<file path="config.mk">
export PLATFORM = ihp-sg13g2
export DESIGN_NAME = read_sched_arbiter
export DESIGN_NICKNAME = d
export VERILOG_FILES = /design/src/rtl/read_sched_arbiter.sv
export SDC_FILE = /design/constraint.sdc
export NUM_CORES = 1
export LEC_CHECK = 0
export ABC_AREA = 1
export BUFFER_PORTS_ARGS = -buffer_cell sg13g2_buf_2
export CORE_MARGIN = 20
export CORE_UTILIZATION = 48
export DETAILED_ROUTE_END_ITERATION = 6
export PLACE_DENSITY = 0.79
export SETUP_SLACK_MARGIN = 0.1
export SLEW_MARGIN = 20
export SYNTH_ARGS = -nofsm -noshare
export SYNTH_HDL_FRONTEND = slang
export SYNTH_SLANG_ARGS = --single-unit
</file>
<file path="constraint.sdc">
create_clock -name clk -period 2.3 [get_ports clk]
set_input_delay 0.23 -clock clk [delete_from_list [all_inputs] [get_ports clk]]
set_output_delay 0.23 -clock clk [all_outputs]
set_load 0.005 [all_outputs]
</file>
<file path="src/rtl/read_sched_arbiter.sv">
// Read scheduler: picks one of NUM_PRIO packet queues (strict priority or weighted
// round robin), asks the queue manager for that packet's SRAM addresses, issues the
// SRAM reads and streams the returned words out framed by rd_sop / rd_eop.
//
// Ports
//   clk, rst        single clock, synchronous active-high reset
//   sp0_wrr1        0 = strict priority (highest index wins), 1 = WRR
//   ready           downstream asks for the next packet
//   prepared        per-queue "has a packet" flags
//   wrr_weights     per-queue WRR weight, queue p in [p*WEIGHT_W +: WEIGHT_W]
//   addr_in/vld/last  address stream from the queue manager
//   mem_data        SRAM read data
//   grant/grant_prio  one-hot and binary index of the granted queue
//   addr_req        address request towards the queue manager
//   sram_en/addr    SRAM read port
//   rd_sop/vld/eop/data  packet output stream
module read_sched_arbiter #(
  parameter int unsigned NUM_PRIO = 8,
  parameter int unsigned PRIO_W   = 3,
  parameter int unsigned ADDR_W   = 17,
  parameter int unsigned DATA_W   = 64,
  parameter int unsigned WEIGHT_W = 5
) (
  input  logic                         clk,
  input  logic                         rst,
  input  logic                         sp0_wrr1,
  input  logic                         ready,
  input  logic [NUM_PRIO-1:0]          prepared,
  input  logic [NUM_PRIO*WEIGHT_W-1:0] wrr_weights,
  input  logic [ADDR_W-1:0]            addr_in,
  input  logic                         addr_vld,
  input  logic                         addr_last,
  input  logic [DATA_W-1:0]            mem_data,
  output logic [NUM_PRIO-1:0]          grant,
  output logic [PRIO_W-1:0]            grant_prio,
  output logic                         addr_req,
  output logic                         sram_en,
  output logic [ADDR_W-1:0]            sram_addr,
  output logic                         rd_sop,
  output logic                         rd_vld,
  output logic                         rd_eop,
  output logic [DATA_W-1:0]            rd_data
);

  localparam logic [PRIO_W-1:0] LastPrio = PRIO_W'(NUM_PRIO - 1);

  typedef enum logic [2:0] {StIdle, StArb, StSop, StData, StDrain, StEop} state_e;

  state_e                state_q, state_d;
  logic [PRIO_W-1:0]     ptr_q, ptr_d;
  logic [WEIGHT_W-1:0]   credit_q, credit_d;

  logic [NUM_PRIO-1:0]   grant_d;
  logic [PRIO_W-1:0]     grant_prio_d;
  logic                  addr_req_d, sram_en_d, rd_sop_d, rd_vld_d, rd_eop_d;
  logic [ADDR_W-1:0]     sram_addr_d;
  logic [DATA_W-1:0]     rd_data_d;

  // Arbitration candidates
  logic                  sp_found, srch_found, stay;
  logic [PRIO_W-1:0]     sp_win, srch_win, wrr_win, idx, wrr_ptr;
  logic [WEIGHT_W-1:0]   wrr_credit, wrr_next_credit;

  // Weight 0 behaves as weight 1 so a queue can never be starved by its own setting.
  function automatic logic [WEIGHT_W-1:0] eff_weight(input logic [PRIO_W-1:0] p);
    logic [WEIGHT_W-1:0] w;
    w = wrr_weights[32'(p) * WEIGHT_W +: WEIGHT_W];
    return (w == '0) ? WEIGHT_W'(1) : w;
  endfunction

  always_comb begin
    sp_found   = 1'b0;
    sp_win     = '0;
    srch_found = 1'b0;
    srch_win   = '0;
    idx        = '0;
    // Highest set index wins: later iterations overwrite earlier ones.
    for (int unsigned i = 0; i < NUM_PRIO; i++) begin
      if (prepared[PRIO_W'(i)]) begin
        sp_found = 1'b1;
        sp_win   = PRIO_W'(i);
      end
    end
    // Downward search from ptr-1 with wrap; the last candidate is ptr itself, which
    // matters when it is the only prepared queue but has used up its credit.
    for (int unsigned k = 1; k <= NUM_PRIO; k++) begin
      idx = PRIO_W'((32'(ptr_q) + NUM_PRIO - k) % NUM_PRIO);
      if (prepared[idx] && !srch_found) begin
        srch_found = 1'b1;
        srch_win   = idx;
      end
    end
    stay       = prepared[ptr_q] && (credit_q < eff_weight(ptr_q));
    wrr_win    = stay ? ptr_q : srch_win;
    wrr_credit = stay ? credit_q + WEIGHT_W'(1) : WEIGHT_W'(1);
    // Quantum used up: hand the pointer to the next lower queue and start afresh.
    if (wrr_credit == eff_weight(wrr_win)) begin
      wrr_ptr         = (wrr_win == '0) ? LastPrio : wrr_win - PRIO_W'(1);
      wrr_next_credit = '0;
    end else begin
      wrr_ptr         = wrr_win;
      wrr_next_credit = wrr_credit;
    end
  end

  always_comb begin
    state_d      = state_q;
    ptr_d        = ptr_q;
    credit_d     = credit_q;
    grant_d      = grant;
    grant_prio_d = grant_prio;
    addr_req_d   = addr_req;
    sram_en_d    = 1'b0;
    sram_addr_d  = sram_addr;
    rd_sop_d     = 1'b0;
    rd_eop_d     = 1'b0;
    // Read data returns the cycle after each enable; rd_data holds between beats.
    rd_vld_d     = sram_en;
    rd_data_d    = sram_en ? mem_data : rd_data;

    unique case (state_q)
      StIdle: begin
        if (ready && |prepared) state_d = StArb;
      end
      StArb: begin
        if (!sp_found) begin
          // Queues emptied between IDLE and ARB: nothing to send.
          state_d = StIdle;
        end else begin
          state_d    = StSop;
          rd_sop_d   = 1'b1;
          addr_req_d = 1'b1;
          if (sp0_wrr1) begin
            grant_d      = NUM_PRIO'(1) << wrr_win;
            grant_prio_d = wrr_win;
            ptr_d        = wrr_ptr;
            credit_d     = wrr_next_credit;
          end else begin
            grant_d      = NUM_PRIO'(1) << sp_win;
            grant_prio_d = sp_win;
          end
        end
      end
      StSop: state_d = StData;
      StData: begin
        if (addr_vld) begin
          sram_en_d   = 1'b1;
          sram_addr_d = addr_in;
          if (addr_last) begin
            addr_req_d = 1'b0;
            state_d    = StDrain;
          end
        end
      end
      StDrain: state_d = StEop;
      StEop: begin
        state_d      = StIdle;
        rd_eop_d     = 1'b1;
        grant_d      = '0;
        grant_prio_d = '0;
      end
      default: state_d = StIdle;
    endcase
  end

  always_ff @(posedge clk) begin
    if (rst) begin
      state_q    <= StIdle;
      ptr_q      <= LastPrio;
      credit_q   <= '0;
      grant      <= '0;
      grant_prio <= '0;
      addr_req   <= 1'b0;
      sram_en    <= 1'b0;
      sram_addr  <= '0;
      rd_sop     <= 1'b0;
      rd_vld     <= 1'b0;
      rd_eop     <= 1'b0;
      rd_data    <= '0;
    end else begin
      state_q    <= state_d;
      ptr_q      <= ptr_d;
      credit_q   <= credit_d;
      grant      <= grant_d;
      grant_prio <= grant_prio_d;
      addr_req   <= addr_req_d;
      sram_en    <= sram_en_d;
      sram_addr  <= sram_addr_d;
      rd_sop     <= rd_sop_d;
      rd_vld     <= rd_vld_d;
      rd_eop     <= rd_eop_d;
      rd_data    <= rd_data_d;
    end
  end

endmodule

</file>
==> impl_metrics.sql, run 1 <==
INSERT INTO impl_metrics (metric_group, metric, value, unit) VALUES
('timing', 'timing_max_transition_violations_final', '0', ''),
('floorplan', 'dieArea', '38570', 'um^2'),
('worst_setup_path', 'timing.critical_path.slowest_cell_delay', '0.25', 'ns'),
('timing', 'min_period', '2.683', 'ns'),
('synth', 'number_of_synthesized_register_bits', '108', ''),
('timing', 'max_fanout_violation_count', '1', ''),
('floorplan', 'die_y', '196.4', 'um'),
('timing', 'tightestPinTransition', '0.3314', 'ns'),
('floorplan', 'core-area', '23590', 'um^2'),
('worst_setup_path', 'critical_path_buffer_and_inverter_count', '17', ''),
('floorplan', 'i_o_pins', '232', ''),
('floorplan', 'floorplan.initialDensity', '49.77', '%'),
('synth', 'yosysSeqAreaShare', '45.07', '%'),
('cts', 'numClockSinks', '108', ''),
('cts', 'htreeDepth', '4', ''),
('placed_design', 'placed_cells', '1354', ''),
('pwr', 'pwr_density_cell', '342.5', 'nW/um^2'),
('global_route', 'globalRouteTotalUtil', '10.62', '%'),
('floorplan', 'fp-row-count', '40', ''),
('timing', 'number_of_hold_violations_in_the_final_report', '0', ''),
('floorplan', 'num_tap_cells', '0', ''),
('outcome', 'result_of_the_run', 'finished with violations', ''),
('timing', 'max-slew-margin-rel', '86.78', '%'),
('pwr', 'total_power', '5.767', 'mW'),
('cts', 'cts_max_path_buffers', '2', ''),
('job', 'maxCapViolations', '0', ''),
('detailed_routing', 'dr_wl_metal3', '13.25', 'mm'),
('synth', 'yosys.cell_types.count', '29', ''),
('cts', 'clkTransAtPathRegs', '0.03', 'ns'),
('cts', 'clock_tree.root_cell', 'sg13g2_buf_8', ''),
('worst_setup_path', 'crit_path_start_kind', 'flop', ''),
('detailed_routing', 'totalWireLength', '31.88', 'mm'),
('cts', 'cts_inserted_buffers', '17', ''),
('cts', 'insertion_delay_to_the_later_sink_of_the_worst_skew_pair', '0.30', 'ns'),
('synth', 'synthTopCellsByArea', 'sg13g2_dfrbpq_1, sg13g2_a21oi_1, sg13g2_nand2_1', ''),
('timing', 'finalSetupViolCount', '8', ''),
('layout', 'most-common-layout-cells', 'sg13g2_buf_2, sg13g2_buf_1, sg13g2_inv_1', ''),
('synth', 'synth_area_per_cell', '13.09', 'um^2'),
('layout', 'post_route_cells_drive_above_1_share', '25.87', '%'),
('synth', 'yosysWarnings', '1', ''),
('global_route', 'gr-usage-metal2', '27.42', '%'),
('timing', 'fmax', '0.3728', 'GHz'),
('placed_design', 'place.port_buffers', '231', ''),
('global_route', 'overflow', '0', ''),
('global_route', 'largest_net_degree_at_the_start_of_global_routing', '17', ''),
('synth', 'synth.top_cell.area_share', '45.07', '%'),
('detailed_routing', 'routed_via_density', '5.317', ''),
('global_route', 'global_route.usage.metal4', '0.2983', '%'),
('timing', 'layout_setup_ws', '-0.3827', 'ns'),
('global_route', 'grt-busiest-layer', 'Metal2', ''),
('timing', 'timing.clock.skew', '0.004628', 'ns'),
('timing', 'rsz_0062_raised_after_global_routing', 'yes', ''),
('detailed_routing', 'final_ant_viol_nets', '0', ''),
('cts', 'cts.hold.buffers_added', '0', ''),
('worst_setup_path', 'path_delay_family', 'buffers and inverters', ''),
('global_route', 'gr-usage-metal3', '16.11', '%'),
('worst_setup_path', 'critical_path.max_fanout', '7', ''),
('worst_setup_path', 'data_arrival_time_of_the_critical_path', '2.85', 'ns'),
('layout', 'diodes', '0', ''),
('layout', 'final_common_cell', 'sg13g2_buf_2', ''),
('worst_setup_path', 'worst_path_required_time', '2.47', 'ns'),
('placed_design', 'hpwl', '26.42', 'mm'),
('floorplan', 'die_w', '196.4', 'um'),
('worst_setup_path', 'critPathKind', 'reg -> reg', ''),
('global_route', 'grt_antenna_before_repair', '0', ''),
('global_route', 'global_route_wire_length_before_repair', '47.53', 'mm'),
('worst_setup_path', 'critPathMostFrequentCell', 'sg13g2_buf_1', ''),
('pwr', 'ir_worst_vdd', '20950', 'uV'),
('worst_setup_path', 'worst_path_max_delay_cell', 'sg13g2_dfrbpq_2', ''),
('outcome', 'violations', 'fanout limit, setup timing', ''),
('detailed_routing', 'wl_metal2', '17.05', 'mm');
==> final timing paths <==
kind	start	end	slack, ns	depth (start not counted)
worst max register to register	ptr_q[0]	credit_q[3]	-0.38	31
worst min register to register	sram_addr[8]	sram_addr[8]	0.28	2
worst max-delay path	ptr_q[0]	credit_q[3]	-0.38	31
worst min-delay path	mem_data[41]	rd_data[41]	0.10	3
==> stage by stage <==
| stage | area (um^2) | hold slack (ns) | setup slack, ns | setup TNS [ns] |
|---|---|---|---|---|
| finish | 16840 | 0.1009 | -0.3827 | -2.586 |
| global route | 16840 | 0.06655 | -0.5381 | -5.012 |
| CTS | 16400 | 0.07858 | -0.1913 | -1.071 |
| detailed placement | 15420 | 0.2786 | -0.3218 | -2.515 |
| global placement | 15420 | 0.2742 | -0.2437 | -1.643 |
| floorplan | 12540 | 0.2668 | -0.02410 | -0.04261 |
==> what timing repair did <==
item,4_1_cts,5_1_grt
pin swaps,20,40
resized for setup,19,56
setup buffers,16,24
endpoints found under the setup margin,17,19
cloned,0,0
==> cell usage after synthesis <==
library cell / number
sg13g2_nand2_1: 148
sg13g2_inv_1: 149
sg13g2_o21ai_1: 103
sg13g2_a21oi_1: 129
sg13g2_nor2_1: 46
sg13g2_and3_1: 2
sg13g2_dfrbpq_1: 108
sg13g2_nand3_1: 72
sg13g2_buf_1: 34
sg13g2_xnor2_1: 4
sg13g2_a21o_1: 1
sg13g2_tiehi: 1
sg13g2_xor2_1: 1
sg13g2_a221oi_1: 1
sg13g2_a22oi_1: 7
sg13g2_a21oi_2: 2
sg13g2_nand2b_1: 16
sg13g2_buf_2: 6
sg13g2_nand3b_1: 3
sg13g2_nor4_1: 3
sg13g2_nand2_2: 13
sg13g2_nor3_1: 7
sg13g2_nand4_1: 4
sg13g2_nor2b_2: 1
sg13g2_inv_2: 7
sg13g2_nor2_2: 8
sg13g2_nor2b_1: 11
sg13g2_buf_4: 2
sg13g2_buf_8: 8
==> worst reg2reg max path, delay by kind of cell, from the launching register on <==
family,cells,stage delay [ns]
flops,1,0.25
buf+inv,17,1.28
compound gates,3,0.23
simple gates,11,0.81
==> registers in the layout (all words and copies together) (netlist names) <==
register and flops:
rd_sop 1, grant 8, credit_q 5, rd_vld 1, sram_addr 17, sram_en 1
ptr_q 3, rd_data 64, rd_eop 1, addr_req 1, grant_prio 3, state_q 3
==> cell type report <==
type	count	area [um^2]
clock buffer	17	749.3
sequential	108	5296
inverter	156	872.7
multi-input combinational	582	5245
timing repair buffer	440	3866
clock inverter	4	21.77
fill	1178	6751
tie	108	783.8
==> layer usage <==
| layer | vias to the layer above | part of all wire (%) |
|---|---|---|
| Metal1 | 3886 | - |
| Metal2 | 3338 | 53 |
| Metal3 | 295 | 42 |
| Metal4 | 4 | 4.9 |
| Metal5 | - | 0.031 |
==> kinds of logic after synthesis <==
family,Yosys count,synth area share [%]
buffers and inverters,206,11.76
AND/OR/NAND/NOR,334,23.43
AO/OA/AOI/OAI,243,19.06
flip-flops,108,45.07
other,1,0.06183
XOR/XNOR,5,0.6183
==> power by group <==
group / switching (mW) / internal (mW)
registers: 0.0309 / 2.62
logic: 0.866 / 0.682
clock network: 0.520 / 1.05
Power figures use the tool's default switching activity.
==> inputs of run 2 (changes only) <==
--- a/config.mk
+++ b/config.mk
@@ -7,11 +7,15 @@
 export LEC_CHECK = 0
 export ABC_AREA = 1
 export BUFFER_PORTS_ARGS = -buffer_cell sg13g2_buf_2
+export CELL_PAD_IN_SITES_DETAIL_PLACEMENT = 0
+export CELL_PAD_IN_SITES_GLOBAL_PLACEMENT = 1
 export CORE_MARGIN = 20
-export CORE_UTILIZATION = 48
+export CORE_UTILIZATION = 35
 export DETAILED_ROUTE_END_ITERATION = 6
-export PLACE_DENSITY = 0.79
+export GPL_TIMING_DRIVEN = 0
+export PLACE_DENSITY_LB_ADDON = 0.1
 export SETUP_SLACK_MARGIN = 0.1
+export SKIP_LAST_GASP = 1
 export SLEW_MARGIN = 20
 export SYNTH_ARGS = -nofsm -noshare
 export SYNTH_HDL_FRONTEND = slang
==> impl_metrics.sql, run 2 (synthesized netlist as in run 1, its figures left out) <==
INSERT INTO impl_metrics (metric_group, metric, value, unit) VALUES
('global_route', 'overflow', '0', ''),
('global_route', 'vias_in_the_first_global_route', '7408', ''),
('layout', 'final_common_cell', 'sg13g2_buf_2', ''),
('worst_setup_path', 'worst_path_required_time', '2.47', 'ns'),
('worst_setup_path', 'worstSetupEndpointType', 'flop', ''),
('floorplan', 'floorplan.initialDensity', '36.13', '%'),
('floorplan', 'num_tap_cells', '0', ''),
('outcome', 'violations', 'fanout limit, setup timing', ''),
('layout', 'post_route_cells_drive_above_1_share', '27.53', '%'),
('floorplan', 'die_y', '223.1', 'um'),
('placed_design', 'hpwl', '27.90', 'mm'),
('global_route', 'gr-usage-metal2', '20.46', '%'),
('layout', 'most-common-layout-cells', 'sg13g2_buf_2, sg13g2_inv_1, sg13g2_nand2_1', ''),
('cts', 'clock_tree.root_cell', 'sg13g2_buf_8', ''),
('outcome', 'result_of_the_run', 'finished with violations', ''),
('pwr', 'pwr_density_cell', '357.4', 'nW/um^2'),
('detailed_routing', 'first_iter_violations', '327', ''),
('worst_setup_path', 'critPathKind', 'reg -> reg', ''),
('pwr', 'ir_worst_vdd', '7807', 'uV'),
('floorplan', 'dieArea', '49790', 'um^2'),
('cts', 'cts_max_path_buffers', '2', ''),
('layout', 'reg_top3', 'rd_data: 64 flops, sram_addr: 17 flops, grant: 8 flops', ''),
('detailed_routing', 'routed_via_density', '5.181', ''),
('floorplan', 'core-area', '32490', 'um^2'),
('pwr', 'total_leakage_power', '1053', 'nW'),
('layout', 'diodes', '0', ''),
('layout', 'largest_register', 'rd_data', ''),
('detailed_routing', 'drt_drc_violations_left', '0', ''),
('worst_setup_path', 'worst-r2r-cell-count', '31', ''),
('detailed_routing', 'routedWlPerCell', '25.09', 'um'),
('timing', 'min_period_over_period', '126.7', '%'),
('worst_setup_path', 'critical_path.max_fanout', '6', ''),
('timing', 'fmax', '0.3433', 'GHz'),
('timing', 'rsz_0062_raised_after_global_routing', 'yes', ''),
('hold_path', 'timing.hold.worst.start', 'mem_data[50]', ''),
('worst_setup_path', 'rr_endpoint', 'ptr_q[0]', ''),
('timing', 'number_of_hold_violations_in_the_final_report', '0', ''),
('cts', 'insertion_delay_to_the_later_sink_of_the_worst_skew_pair', '0.30', 'ns'),
('worst_setup_path', 'critical_path_buffer_and_inverter_count', '12', ''),
('global_route', 'globalRouteTotalUtil', '8.912', '%'),
('cts', 'htreeDepth', '4', ''),
('detailed_routing', 'final_ant_viol_nets', '0', ''),
('worst_setup_path', 'cp_num_cells', '31', ''),
('timing', 'timing_max_transition_violations_final', '0', ''),
('layout', 'final_net_count', '1495', ''),
('timing', 'finalSetupViolCount', '19', ''),
('floorplan', 'i_o_pins', '232', ''),
('cts', 'numClockSinks', '108', ''),
('worst_setup_path', 'worst_path_max_delay_cell', 'sg13g2_dfrbpq_1', ''),
('worst_setup_path', 'data_arrival_time_of_the_critical_path', '3.08', 'ns'),
('detailed_routing', 'vias', '7056', ''),
('timing', 'min_period', '2.913', 'ns'),
('cts', 'cts_inserted_buffers', '17', ''),
('hold_path', 'timing.hold.worst_endpoint', 'rd_data[50]', ''),
('global_route', 'largest_net_degree_at_the_start_of_global_routing', '17', ''),
('global_route', 'grt_antenna_before_repair', '0', ''),
('worst_setup_path', 'worst-r2r-setup-slack', '-0.61', 'ns'),
('detailed_routing', 'wl_metal2', '17.40', 'mm'),
('cts', 'clock_tree_from_tritoncts', 'built', ''),
('detailed_routing', 'detailroute.wirelength.metal4', '1.078', 'mm'),
('job', 'maxCapViolations', '0', ''),
('worst_setup_path', 'timing.critical_path.slowest_cell_delay', '0.18', 'ns'),
('floorplan', 'fp-row-count', '47', ''),
('global_route', 'global_route.usage.metal4', '0.4895', '%'),
('pwr', 'total_power', '6.052', 'mW'),
('worst_setup_path', 'r2r_start', 'ptr_q[0]', ''),
('detailed_routing', 'totalWireLength', '34.17', 'mm'),
('timing', 'max-slew-margin-rel', '85.89', '%'),
('timing', 'timing.clock.skew', '0.008876', 'ns'),
('timing', 'max_fanout_violation_count', '1', ''),
('hold_path', 'min_delay_path_depth', '3', ''),
('placed_design', 'globalplace.congestion', '0.5957', ''),
('floorplan', 'die_w', '223.1', 'um'),
('global_route', 'gr-usage-metal3', '15.25', '%'),
('placed_design', 'place.port_buffers', '230', ''),
('global_route', 'global_route_wire_length_before_repair', '50.02', 'mm'),
('timing', 'layout_setup_ws', '-0.6130', 'ns'),
('hold_path', 'hold_path.class', 'in -> reg', ''),
('layout', 'largest_reg_flops', '64', ''),
('timing', 'fin_worst_hold_slack', '0.09959', 'ns'),
('global_route', 'grt-busiest-layer', 'Metal2', ''),
('layout', 'flow.area_growth_from_synthesis', '44.25', '%'),
('worst_setup_path', 'path_delay_family', 'simple AND/OR/NAND/NOR gates', ''),
('timing', 'tightestPinTransition', '0.3538', 'ns'),
('worst_setup_path', 'crit_path_start_kind', 'flop', ''),
('cts', 'clkTransAtPathRegs', '0.03', 'ns'),
('detailed_routing', 'dr_wl_metal3', '15.64', 'mm'),
('detailed_routing', 'detailedRoute.firstPassIterationCount', '4', '');
## run 2: area by class of cell
type / count / area, um^2
Inverter: 156 / 889.1
Tie cell: 108 / 783.8
Timing Repair Buffer: 337 / 3337
Multi-Input combinational cell: 582 / 5256
Sequential cell: 108 / 5291
Clock inverter: 4 / 21.77
Buffer: 50 / 606.0
Clock buffer: 17 / 749.3
Fill cell: 2005 / 15560
## run 2: per-layer routing
metal / part of all wire (%) / vias to the layer above
Metal5: 0.12 / -
Metal4: 3.2 / 9
Metal3: 46 / 140
Metal2: 51 / 3128
Metal1: - / 3779
## run 2: report_power, final
part | internal (mW) | switching, mW | total, mW
Combinational | 0.872 | 0.944 | 1.82
Clock | 1.05 | 0.546 | 1.59
Sequential | 2.62 | 0.0214 | 2.64
## run 2: timing repair
| item | in CTS | in global routing |
|---|---|---|
| pin swaps | 37 | 29 |
| endpoints found under the setup margin | 19 | 19 |
| setup buffers | 48 | 11 |
| resized for setup | 99 | 23 |
| hold buffers | 0 | 0 |
## run 2: per-stage QoR
step                TNS [ns]  util, %  worst slack (ns)  std cells  area [um^2]
finish                -6.897    52.12           -0.6130       1362        16930
global route          -10.51    52.12           -0.8213       1362        16930
CTS                   -5.024    51.56           -0.4993       1351        16750
detailed placement    -17.53    46.10            -1.253       1282        14980
global placement      -6.091    45.03           -0.6138       1234        14630
floorplan           -0.04261        -          -0.02410       1004        12540
## run 2: worst max-delay path by stage
stage                     startpoint        to  slack (ns)
after floorplan             ptr_q[0]  ptr_q[1]       -0.02
after global placement      ptr_q[2]  ptr_q[0]       -0.61
after detailed placement    ptr_q[0]  ptr_q[0]       -1.25
after CTS                   ptr_q[0]  ptr_q[0]       -0.50
after global routing        ptr_q[0]  ptr_q[2]       -0.82
final                       ptr_q[0]  ptr_q[0]       -0.61
## run 2: worst reg2reg max path: cells and delay by family, from the launching register on
family,cells,stage delay [ns]
flops,1,0.18
compound gates,5,0.44
buf+inv,12,0.93
simple gates,14,1.24
==> inputs of run 3 (changes only) <==
--- a/config.mk
+++ b/config.mk
@@ -10,7 +10,7 @@
 export CELL_PAD_IN_SITES_DETAIL_PLACEMENT = 0
 export CELL_PAD_IN_SITES_GLOBAL_PLACEMENT = 1
 export CORE_MARGIN = 20
-export CORE_UTILIZATION = 35
+export CORE_UTILIZATION = 39
 export DETAILED_ROUTE_END_ITERATION = 6
 export GPL_TIMING_DRIVEN = 0
 export PLACE_DENSITY_LB_ADDON = 0.1
==> constraint.sdc (replaced) <==
create_clock -name clk -period 2.9 [get_ports clk]
set_input_delay 0.29 -clock clk [delete_from_list [all_inputs] [get_ports clk]]
set_output_delay 0.29 -clock clk [all_outputs]
set_load 0.005 [all_outputs]
==> impl_metrics.sql, run 3 (synthesized netlist as in run 1, its figures left out) <==
INSERT INTO impl_metrics (metric_group, metric, value, unit) VALUES
('worst_setup_path', 'r2r_start', 'ptr_q[0]', ''),
('detailed_routing', 'first_iter_violations', '326', ''),
('detailed_routing', 'vias', '7050', ''),
('outcome', 'result_of_the_run', 'finished with violations', ''),
('floorplan', 'i_o_pins', '232', ''),
('timing', 'finalSetupViolCount', '7', ''),
('cts', 'clock_tree.root_cell', 'sg13g2_buf_8', ''),
('placed_design', 'placed_cells', '1282', ''),
('layout', 'final_cell_count_without_fillers', '1367', ''),
('cts', 'clock_tree_from_tritoncts', 'built', ''),
('timing', 'min_period', '2.949', 'ns'),
('job', 'maxCapViolations', '0', ''),
('timing', 'tightestPinTransition', '0.3209', 'ns'),
('floorplan', 'core-area', '29470', 'um^2'),
('timing', 'fin_worst_hold_slack', '0.1589', 'ns'),
('layout', 'reg_top3', 'rd_data: 64 flops, sram_addr: 17 flops, grant: 8 flops', ''),
('floorplan', 'die_w', '213.5', 'um'),
('timing', 'timing.clock.skew', '0.01248', 'ns'),
('cts', 'htreeDepth', '4', ''),
('global_route', 'vias_in_the_first_global_route', '7359', ''),
('pwr', 'seqPwrFrac', '44.0', '%'),
('detailed_routing', 'drt_drc_violations_left', '0', ''),
('timing', 'number_of_hold_violations_in_the_final_report', '0', ''),
('timing', 'fmax', '0.3391', 'GHz'),
('pwr', 'pwr_density_cell', '282.3', 'nW/um^2'),
('cts', 'cts.hold.buffers_added', '0', ''),
('global_route', 'grt_antenna_before_repair', '0', ''),
('layout', 'final_common_cell', 'sg13g2_buf_2', ''),
('layout', 'largest_register', 'rd_data', ''),
('placed_design', 'hpwl', '27.51', 'mm'),
('global_route', 'largest_net_degree_at_the_start_of_global_routing', '17', ''),
('global_route', 'global_route_wire_length_before_repair', '49.92', 'mm'),
('layout', 'filler_cell_count', '1762', ''),
('pwr', 'comb_power_share', '29.6', '%'),
('detailed_routing', 'routedWlPerCell', '24.61', 'um'),
('pwr', 'clock_power_share', '26.4', '%'),
('worst_setup_path', 'worst-r2r-cell-count', '33', ''),
('cts', 'numClockSinks', '108', ''),
('layout', 'diodes', '0', ''),
('worst_setup_path', 'rr_endpoint', 'ptr_q[2]', ''),
('floorplan', 'num_tap_cells', '0', ''),
('hold_path', 'timing.hold.worst_endpoint', 'rd_data[62]', ''),
('outcome', 'violations', 'fanout limit, setup timing', ''),
('global_route', 'globalRouteTotalUtil', '9.772', '%'),
('worst_setup_path', 'crit_path_start_kind', 'flop', ''),
('pwr', 'power.internal', '3.568', 'mW'),
('floorplan', 'dieArea', '45580', 'um^2'),
('pwr', 'switching_power', '1.191', 'mW'),
('layout', 'largest_reg_flops', '64', ''),
('detailed_routing', 'routed_via_density', '5.157', ''),
('timing', 'layout_setup_ws', '-0.04910', 'ns'),
('worst_setup_path', 'timing.critical_path.slowest_cell_delay', '0.18', 'ns'),
('timing', 'max_fanout_violation_count', '1', ''),
('timing', 'max-slew-margin-rel', '87.20', '%'),
('detailed_routing', 'final_ant_viol_nets', '0', ''),
('pwr', 'total_power', '4.760', 'mW'),
('worst_setup_path', 'data_arrival_time_of_the_critical_path', '3.12', 'ns'),
('placed_design', 'globalplace.congestion', '0.5974', ''),
('layout', 'final_net_count', '1500', ''),
('worst_setup_path', 'critPathKind', 'reg -> reg', ''),
('detailed_routing', 'detailedRoute.firstPassIterationCount', '4', ''),
('timing', 'rsz_0062_raised_after_global_routing', 'yes', ''),
('cts', 'clkTransAtPathRegs', '0.03', 'ns'),
('hold_path', 'hold_path.class', 'in -> reg', ''),
('global_route', 'overflow', '0', ''),
('cts', 'cts_max_path_buffers', '2', ''),
('pwr', 'ir_worst_vdd', '3793', 'uV'),
('layout', 'flow.area_growth_from_synthesis', '43.65', '%'),
('timing', 'totalNegativeSetupSlack', '-0.1488', 'ns'),
('floorplan', 'fp-row-count', '45', ''),
('worst_setup_path', 'worstSetupEndpointType', 'flop', ''),
('worst_setup_path', 'worst_path_max_delay_cell', 'sg13g2_dfrbpq_1', ''),
('floorplan', 'floorplan.initialDensity', '39.83', '%'),
('cts', 'cts_inserted_buffers', '17', ''),
('timing', 'timing_max_transition_violations_final', '0', ''),
('hold_path', 'timing.hold.worst.start', 'mem_data[62]', ''),
('pwr', 'total_leakage_power', '872.4', 'nW'),
('worst_setup_path', 'critical_path.max_fanout', '8', ''),
('worst_setup_path', 'worst_path_required_time', '3.07', 'ns'),
('cts', 'insertion_delay_to_the_later_sink_of_the_worst_skew_pair', '0.30', 'ns'),
('detailed_routing', 'totalWireLength', '33.65', 'mm'),
('timing', 'min_period_over_period', '101.7', '%'),
('pwr', 'power.share.switching', '25.02', '%'),
('placed_design', 'place.port_buffers', '230', ''),
('layout', 'most-common-layout-cells', 'sg13g2_buf_2, sg13g2_inv_1, sg13g2_nand2_1', ''),
('worst_setup_path', 'worst-r2r-setup-slack', '-0.05', 'ns'),
('hold_path', 'min_delay_path_depth', '3', ''),
('layout', 'post_route_cells_drive_above_1_share', '25.75', '%'),
('floorplan', 'die_y', '213.5', 'um');
run 3: cell types whose count changed in the layout (fill, tap and decap cells not counted), moves of 2 or more:
cell / before / now
sg13g2_a21oi_2: 13 / 7
sg13g2_buf_4: 7 / 4
sg13g2_buf_1: 111 / 121
sg13g2_buf_8: 22 / 20
sg13g2_inv_8: 1 / 3
sg13g2_a21oi_1: 118 / 124
sg13g2_inv_2: 9 / 6
sg13g2_nand2_1: 128 / 135
sg13g2_nand2_2: 33 / 26
sg13g2_inv_4: 2 / 0
sg13g2_inv_1: 148 / 151
run 3: worst max path at each step:
stage,start,end,slack (ns),depth (start not counted)
2_1_floorplan,ptr_q[2],ptr_q[1],0.55,25
3_3_place_gp,ptr_q[2],ptr_q[0],-0.03,31
3_5_place_dp,ptr_q[0],ptr_q[0],-0.65,29
4_1_cts,ptr_q[0],ptr_q[2],0.09,30
5_1_grt,ptr_q[0],ptr_q[2],-0.22,35
6_report,ptr_q[0],ptr_q[2],-0.05,33
run 3: per-stage QoR:
step	cell area [um^2]	utilization, %	setup slack (ns)
after floorplan	12520	-	0.5500
after global placement	14600	49.54	-0.03316
after detailed placement	14950	50.72	-0.6456
after CTS	16730	56.76	0.09368
after global routing	16860	57.21	-0.2186
final	16860	57.21	-0.04910
run 3: layout make-up:
type / instances / area, um^2 / area share (%)
Buffer: 50 / 616.9 / 3.658
Clock buffer: 17 / 749.3 / 4.444
Clock inverter: 4 / 21.77 / 0.1291
Inverter: 156 / 898.1 / 5.326
Multi-Input combinational cell: 582 / 5195 / 30.80
Sequential cell: 108 / 5291 / 31.38
Tie cell: 108 / 783.8 / 4.648
Timing Repair Buffer: 342 / 3308 / 19.61
run 3: power groups by stage:
stage	sequential, mW	clock [mW]	combinational [mW]
5_1_grt	2.10	1.34	1.53
6_report	2.10	1.26	1.41
4_1_cts	2.09	1.29	1.34
2_1_floorplan	2.11	0	0.666
3_3_place_gp	2.11	0	0.964
3_5_place_dp	2.11	0	1.01
run 3: what timing repair did:
item | in CTS | in global routing
gates cloned | 0 | 0
setup buffers | 58 | 6
resized for setup | 81 | 17
setup endpoints to repair | 19 | 16
pin swaps | 36 | 18
run 3: per-layer routing:
layer / vias up / GRT usage, % / wire, um
Metal5: - / 0 / 0
Metal4: 0 / 0 / 1080
Metal3: 149 / 16.40 / 15450
Metal2: 3101 / 23.43 / 17120
Metal1: 3800 / - / -
run 3: worst max-delay path, delay by kind of cell, from the launching register on:
| kind | cells | cell delay (ns) |
|---|---|---|
| AND/OR/NAND/NOR | 16 | 1.35 |
| flip-flops | 1 | 0.18 |
| AO/OA/AOI/OAI | 3 | 0.25 |
| buffers and inverters | 14 | 1.05 |
